[src/rtl/mem_arb_pkg.sv]
// Shared encodings for the cache/memory arbiter: FSM states, owner ids and block alignment.
package mem_arb_pkg;

  localparam int unsigned BLOCK_OFFSET_W    = 5;
  localparam int unsigned BLOCK_OFFSET_MASK = (1 << BLOCK_OFFSET_W) - 1;

  localparam logic [1:0] ST_IDLE = 2'd0;
  localparam logic [1:0] ST_WB   = 2'd1;
  localparam logic [1:0] ST_RD   = 2'd2;
  localparam logic [1:0] ST_DONE = 2'd3;

  localparam logic OWN_IC = 1'b0;
  localparam logic OWN_DC = 1'b1;

endpackage

[src/rtl/mem_arb_pick.sv]
// Two-requester picker. MEM_ARB_RR_EN selects round-robin on ties, else dcache wins.
module mem_arb_pick
  import mem_arb_pkg::*;
(
  input  logic ic_req,
  input  logic dc_req,
  input  logic last_owner,
  output logic grant_c,
  output logic owner_c
);

`ifdef MEM_ARB_RR_EN
  always_comb begin
    grant_c = ic_req | dc_req;
    owner_c = OWN_IC;
    if (ic_req && dc_req) begin
      owner_c = !last_owner;
    end else if (dc_req) begin
      owner_c = OWN_DC;
    end
  end
`else
  logic unused_last_owner;
  assign unused_last_owner = last_owner;

  always_comb begin
    grant_c = ic_req | dc_req;
    owner_c = OWN_IC;
    if (dc_req) begin
      owner_c = OWN_DC;
    end
  end
`endif

endmodule

[src/rtl/mem_arbiter.sv]
// Arbitrates the backing memory between icache refills and dcache write-back + refill.
// Optional round-robin tie-breaking with MEM_ARB_RR_EN.
module mem_arbiter
  import mem_arb_pkg::*;
#(
  parameter int unsigned ADDR_W  = 32,
  parameter int unsigned BLOCK_W = 256,
  parameter int unsigned MEM_TMO = 64
) (
  input  logic               clk,
  input  logic               rst_n,
  input  logic               ic_req,
  input  logic [ADDR_W-1:0]  ic_addr,
  output logic               ic_done,
  output logic [BLOCK_W-1:0] ic_rdata,
  input  logic               dc_req,
  input  logic [ADDR_W-1:0]  dc_addr,
  input  logic               dc_dirty,
  input  logic [ADDR_W-1:0]  dc_wb_addr,
  input  logic [BLOCK_W-1:0] dc_wb_data,
  output logic               dc_done,
  output logic [BLOCK_W-1:0] dc_rdata,
  output logic               mem_req,
  output logic               mem_we,
  output logic [ADDR_W-1:0]  mem_addr,
  output logic [BLOCK_W-1:0] mem_wdata,
  input  logic [BLOCK_W-1:0] mem_rdata,
  input  logic               mem_ready
);

  localparam logic [ADDR_W-1:0] ALIGN_MASK = ~ADDR_W'(BLOCK_OFFSET_MASK);

  logic [31:0] unused_tmo;
  assign unused_tmo = 32'(MEM_TMO);

  logic [1:0]         state_q, state_d;
  logic               owner_q, owner_d;
  logic [ADDR_W-1:0]  addr_q, addr_d;
  logic [ADDR_W-1:0]  wb_addr_q, wb_addr_d;
  logic [BLOCK_W-1:0] wb_data_q, wb_data_d;

  logic               mem_req_d, mem_we_d, ic_done_d, dc_done_d;
  logic [ADDR_W-1:0]  mem_addr_d;
  logic [BLOCK_W-1:0] mem_wdata_d, ic_rdata_d, dc_rdata_d;

  logic grant_c, pick_owner_c, last_owner_c, ready_c;

`ifdef MEM_ARB_RR_EN
  logic last_owner_q;

  always_ff @(posedge clk or negedge rst_n) begin
    if (!rst_n) begin
      last_owner_q <= OWN_IC;
    end else if (state_q == ST_DONE) begin
      last_owner_q <= ~last_owner_q;
    end
  end

  assign last_owner_c = last_owner_q;
`else
  assign last_owner_c = OWN_IC;
`endif

  mem_arb_pick u_pick (
    .ic_req     (ic_req),
    .dc_req     (dc_req),
    .last_owner (last_owner_c),
    .grant_c    (grant_c),
    .owner_c    (pick_owner_c)
  );

  // A completion only counts while an access is actually being strobed.
  assign ready_c = mem_ready & mem_req;

  always_comb begin
    state_d     = state_q;
    owner_d     = owner_q;
    addr_d      = addr_q;
    wb_addr_d   = wb_addr_q;
    wb_data_d   = wb_data_q;
    mem_req_d   = 1'b0;
    mem_we_d    = 1'b0;
    mem_addr_d  = mem_addr;
    mem_wdata_d = mem_wdata;
    ic_done_d   = 1'b0;
    dc_done_d   = 1'b0;
    ic_rdata_d  = ic_rdata;
    dc_rdata_d  = dc_rdata;

    case (state_q)
      ST_IDLE: begin
        if (grant_c) begin
          owner_d   = pick_owner_c;
          mem_req_d = 1'b1;
          if (pick_owner_c == OWN_DC) begin
            addr_d    = dc_addr & ALIGN_MASK;
            wb_addr_d = dc_wb_addr & ALIGN_MASK;
            wb_data_d = dc_wb_data;
          end else begin
            addr_d = ic_addr & ALIGN_MASK;
          end
          if ((pick_owner_c == OWN_DC) && dc_dirty) begin
            state_d     = ST_WB;
            mem_we_d    = 1'b1;
            mem_addr_d  = wb_addr_d;
            mem_wdata_d = wb_data_d;
          end else begin
            state_d    = ST_RD;
            mem_addr_d = addr_d;
          end
        end
      end
      ST_WB: begin
        if (ready_c) begin
          state_d = ST_RD;
        end else begin
          mem_req_d   = 1'b1;
          mem_we_d    = 1'b1;
          mem_addr_d  = wb_addr_q;
          mem_wdata_d = wb_data_q;
        end
      end
      ST_RD: begin
        if (ready_c) begin
          state_d = ST_DONE;
          if (owner_q == OWN_DC) begin
            dc_rdata_d = mem_rdata;
          end else begin
            ic_rdata_d = mem_rdata;
          end
        end else begin
          // Re-raises the strobe after the write-back gap cycle.
          mem_req_d  = 1'b1;
          mem_addr_d = addr_q;
        end
      end
      default: begin
        state_d   = ST_IDLE;
        ic_done_d = (owner_q == OWN_IC);
        dc_done_d = (owner_q == OWN_DC);
      end
    endcase
  end

  always_ff @(posedge clk or negedge rst_n) begin
    if (!rst_n) begin
      state_q   <= ST_IDLE;
      owner_q   <= OWN_IC;
      addr_q    <= '0;
      wb_addr_q <= '0;
      wb_data_q <= '0;
      mem_req   <= 1'b0;
      mem_we    <= 1'b0;
      mem_addr  <= '0;
      mem_wdata <= '0;
      ic_done   <= 1'b0;
      dc_done   <= 1'b0;
      ic_rdata  <= '0;
      dc_rdata  <= '0;
    end else begin
      state_q   <= state_d;
      owner_q   <= owner_d;
      addr_q    <= addr_d;
      wb_addr_q <= wb_addr_d;
      wb_data_q <= wb_data_d;
      mem_req   <= mem_req_d;
      mem_we    <= mem_we_d;
      mem_addr  <= mem_addr_d;
      mem_wdata <= mem_wdata_d;
      ic_done   <= ic_done_d;
      dc_done   <= dc_done_d;
      ic_rdata  <= ic_rdata_d;
      dc_rdata  <= dc_rdata_d;
    end
  end

endmodule

[config.mk]
export PLATFORM = ihp-sg13g2
export DESIGN_NAME = mem_arbiter
export DESIGN_NICKNAME = d
export VERILOG_FILES = /design/src/rtl/mem_arb_pkg.sv /design/src/rtl/mem_arb_pick.sv /design/src/rtl/mem_arbiter.sv
export SDC_FILE = /design/constraint.sdc
export NUM_CORES = 2
export LEC_CHECK = 0
export BUFFER_PORTS_ARGS = -buffer_cell sg13g2_buf_1
export CORE_AREA = 20 20 462 465
export DETAILED_ROUTE_END_ITERATION = 16
export DIE_AREA = 0 0 482 485
export PLACE_DENSITY_LB_ADDON = 0.15
export SLEW_MARGIN = 0
export SYNTH_ARGS = -nofsm -noshare
export SYNTH_HDL_FRONTEND = slang
export SYNTH_SLANG_ARGS = --single-unit
[constraint.sdc]
create_clock -name clk -period 1.6 [get_ports clk]
set_input_delay 0.24 -clock clk [delete_from_list [all_inputs] [get_ports clk]]
set_output_delay 0.24 -clock clk [all_outputs]
set_load 0.05 [all_outputs]
Yosys cells after proc, flatten, opt, wreduce, memory -nomap -nowiden. Index checks and enable logic that the tools add are counted.

Register bits after elaboration: 1127. Bits of input ports: 614. Word-level logic and storage cells: 62. Output and inout bits: 804.

Eq/ne operators: 8. Bitwise gates (word level): 3. Reductions and logical operators: 12. Mux-type cells: 26.

Operators with widths (count): two-way mux 256 bit (4); one-hot mux 256 bit (2 select lines) (1); two-way mux 32 bit (6); one-hot mux 32 bit (3 select lines) (1); inequality test 2 bit (second input constant) (6); AND reduction 3 bit (3); two-way mux 2 bit (4); AND reduction 4 bit (2); two-way mux 1 bit (7); one-hot mux 2 bit (3 select lines) (1); one-hot mux 1 bit (2 select lines) (2); nonzero test 3 bit (1); OR reduction 3 bit (1); equality test 2 x 1 -> 1 bit (second input constant) (1); equality test 2 bit (second input constant) (1); logical NOT 2 bit (1); AND reduction 2 bit (1); nonzero test 2 bit (1); OR reduction 2 bit (1); bitwise AND 1 bit (1); logical AND 1 bit (1); NOT 1 bit (1); bitwise OR 1 bit (1).

Depth between registers and ports, before layout.
Depth in word-level cells: 5. Gate-level depth with buffers: 9. Gate-level depth less buffers: 4.

By module. From an unflattened synthesis, not the netlist that was laid out.

Cells, all modules: 2934. Area, all modules: 85317.5 µm².

Modules (own cells, without submodules): mem_arbiter (area an instance 85301.2 µm², seq. area each 54965.4 µm², cells an instance 2932, times used 1); mem_arb_pick (area an instance 16.3 µm², seq. area each 0.0 µm², cells an instance 2, times used 1).

Worst setup path after synthesis. No wires, ideal clock.

Path type: reg2reg. Start point: register mem_req. End point: register ic_rdata[0]. Arrival: 1.125 ns. Path buffers: 4. Slack: 0.352 ns. Clock period less this slack: 1.248 ns. Data required time: 1.477 ns. Stages on the path, launching flop included: 8. Cells stage by stage: dfrbpq_1 and2_1 buf_2 and3_2 buf_4 buf_8 buf_8 mux2_1.

Word-level cells in the longest chain between the ends: 2.

RTL lines: start: declaration (line mem_arbiter.sv:23) `output logic mem_req,`; start signal: assignment (line mem_arbiter.sv:166) `mem_req <= mem_req_d;`; bitwise AND 1 bit (line mem_arbiter.sv:73) `assign ready_c = mem_ready & mem_req;`; AND reduction 3 bit (no source line); end signal: assignment (line mem_arbiter.sv:172) `ic_rdata <= ic_rdata_d;`; end: declaration (line mem_arbiter.sv:15) `output logic [BLOCK_W-1:0] ic_rdata,`.

Every way passes these cells. A chain may end at the register's enable or synchronous reset.

Final worst setup path.
Start point: input mem_ready. End point: register ic_rdata[58].

Word-level cells in the longest chain between the ends: 2.

RTL lines: start: declaration (line mem_arbiter.sv:28) `input logic mem_ready`; bitwise AND 1 bit (line mem_arbiter.sv:73); AND reduction 3 bit (no source line).

Every way passes these cells.

==> flow_metrics.py <==
metrics = {
    "drt": {
        "drt_pass1_iterations": 4,
        "totalWireLength_mm": 238,
        "wl_per_cell_um": 43.7,
        "wl_metal3_mm": 112,
        "vias": 33129,
        "ant_nets": 0,
        "wl_metal4_mm": 5.97,
        "drc": 0,
        "post_drt_via_cell_ratio": 6.08,
        "metal2Wirelength_mm": 119,
        "first_iter_violations": 2034,
        "top_layer": "Metal5",
    },
    "floorplanning": {
        "die_h_um": 485,
        "boundaryPins": 1418,
        "taps": 0,
        "die_area_sq_mm": 0.234,
        "rows": 117,
        "core_sq_mm": 0.195,
        "initial_core_util": 0.441,
        "die_w_um": 482,
    },
    "cts": {
        "clockBufferDepth": 4,
        "numCtsBuffers": 190,
        "hold_buffers": 551,
        "cts_tree": "built",
        "htree_levels": 5,
        "cts.sinks": 1122,
        "cts_root_buf": "buf_16",
        "worstSkewPairLatency_ns": 0.42,
        "post_cts_resized": 0,
        "cts_setup_buffers": 0,
        "cts.reportedPaths.clkPinSlew_ns": 0.02,
    },
    "critical_path": {
        "slowest_stage": "dlygate4sd3_1",
        "crit_path_frequent_cell": "buf_1",
        "reg2reg_slack_ns": 0.12,
        "slowest_delay_ns": 0.36,
        "crit_required_ns": 1.90,
        "arrival_ns": 1.84,
        "worstReg2RegEnd": "mem_wdata[96]",
        "worstSetupPathType": "input pin to flop",
        "end_kind": "flop",
        "cp_cell_sequence": "dlygate4sd3_1 > buf_1 > and2_1 > and3_2 > buf_2 > buf_1 > mux2_1",
        "reg2reg_depth": 8,
        "start_kind": "input pin",
        "cp_max_fo": 8,
        "r2r_start": "state_q[0]",
    },
    "worst_hold_path": {
        "worstHoldEndpoint": "wb_data_q[232]",
        "hold_depth": 2,
        "min-delay-start": "dc_wb_data[232]",
        "min_path_type": "input pin to flop",
    },
    "sta": {
        "worst_pin_slew_ns": 0.360,
        "slew_headroom": 0.857,
        "skew_ns": 0.0124,
        "worst_slack_ns": 0.0610,
        "final_hold_viol_count": 0,
        "fmax_mhz": 650,
        "rsz0062_at_grt": "no",
        "finalCriticalPeriod_ns": 1.54,
        "finalCritPeriodShare": 0.962,
        "drv_slew": 0,
        "whs_ns": 0.104,
        "drv_fanout": 1,
        "setup_violations": 0,
    },
    "synth": {
        "syn_area_sq_mm": 0.0860,
        "avgSynthCellArea_sq_um": 29.4,
        "synth_top_area_cell": "dfrbpq_1",
        "synth_cell_type_count": 24,
        "yosysSeqAreaShare": 0.639,
        "yosysMostFrequentCell": "mux2_1",
        "syn_nets": 3544,
        "synth_top_area_share": 0.639,
        "ys_seq_elements": 1122,
        "netlist_instances": 2930,
        "synth_warnings": 1,
        "synth.cells.most_frequent": "mux2_1, dfrbpq_1, o21ai_1",
        "synth-main-ff-cell": "dfrbpq_1",
        "yosys-top-cells-area": "dfrbpq_1, mux2_1, buf_16, buf_8, o21ai_1",
    },
    "global_route": {
        "grt_pass1_vias": 36219,
        "grt_pass1_wl_mm": 326,
        "grtUsageTotal": 0.127,
        "antenna_found_initial": 18,
        "grt_max_degree": 17,
        "gr-total-overflow": 0,
    },
    "placement": {
        "dp_hpwl_mm": 193,
        "place_ws_ns": -0.00311,
        "io_buffer_count": 1402,
        "place_congestion": 0.621,
    },
    "power": {
        "p_leak_nw": 6080,
        "power.density_mw_per_mm2": 1160,
        "peakVddDrop_uv": 16100,
    },
    "cells_and_area": {
        "area_growth_pct": 34.6,
        "layout-drive-gt1-share": 0.0800,
        "nets": 6049,
        "fillers": 9184,
        "utilization": 0.593,
    },
    "status": {
        "status": "finished with violations",
        "violations": "fanout limit",
    },
    "flow_run": {
        "cap_violations": 0,
    },
}
## area by class of cell
class | count | area, sq um | share of cell area
sequential | 1122 | 55000 | 0.475
inverter | 1 | 5.44 | 0.0000470
multi-input combinational | 1618 | 26900 | 0.232
clock buffer | 204 | 9250 | 0.0799
antenna | 2 | 10.9 | 0.0000940
timing repair buffer | 2502 | 24700 | 0.213
## flip-flops by register name (all words and copies together) (netlist names), 2 cells and up
register and cells:
state_q 2, wb_addr_q 32, mem_wdata 256, wb_data_q 256
ic_rdata 256, addr_q 27, mem_addr 32, dc_rdata 256
## stage by stage
step | cell area [sq um] | setup TNS (ns) | power [mW] | instances
after global routing | 116000 | 0 | 139 | 5447
after global placement | 97600 | 0 | 106 | 4690
after detailed placement | 97600 | -0.00691 | 106 | 4692
after floorplan | 86000 | 0 | 93.8 | 2930
after CTS | 116000 | 0 | 135 | 5447
final | 116000 | 0 | 135 | 5449
## metal layers
layer	up-vias	GRT usage
Metal1	16462	-
Metal2	16024	0.294
Metal3	607	0.216
Metal4	36	0.00363
Metal5	-	0.000218
## cell families after synthesis
logic type | Yosys count | share of synthesized area
mux | 1341 | 0.283
flops | 1122 | 0.639
buf+inv | 190 | 0.0489
compound gates | 166 | 0.0181
simple gates | 110 | 0.0112
xor+xnor | 1 | 0.000169
## cells in the final DEF, fill, tap and decap left out, types with 32 or more instances in the layout
master / instances
buf_1: 1725
mux2_1: 1341
dfrbpq_1: 1122
dlygate4sd3_1: 551
buf_16: 208
buf_2: 132
o21ai_1: 83
buf_8: 58
nor2b_1: 55
a21oi_1: 54
buf_4: 32
## where the power goes
| group | switching [mW] | internal (mW) |
|---|---|---|
| clock | 8.89 | 18.5 |
| combinational | 28.1 | 16.7 |
| sequential | 5.00 | 57.2 |
| total | 42.0 | 92.5 |
## how the worst max path moves through the flow
stage,slack [ns],startpoint,to,depth (start not counted)
final,0.06,mem_ready,ic_rdata[58],7
after floorplan,0.35,mem_req,ic_rdata[0],7
after global placement,0.05,mem_ready,ic_rdata[34],6
after CTS,0.08,state_q[0],mem_wdata[96],8
after global routing,0.02,state_q[0],mem_wdata[96],8
after detailed placement,-0.003,mem_ready,ic_rdata[34],6
## critical path: cells and delay by family
family,cells,cell delay [ns]
and+or+nand+nor,2,0.49
muxes,1,0.20
buffers and inverters,4,0.90
Power figures use the tool's default switching activity.
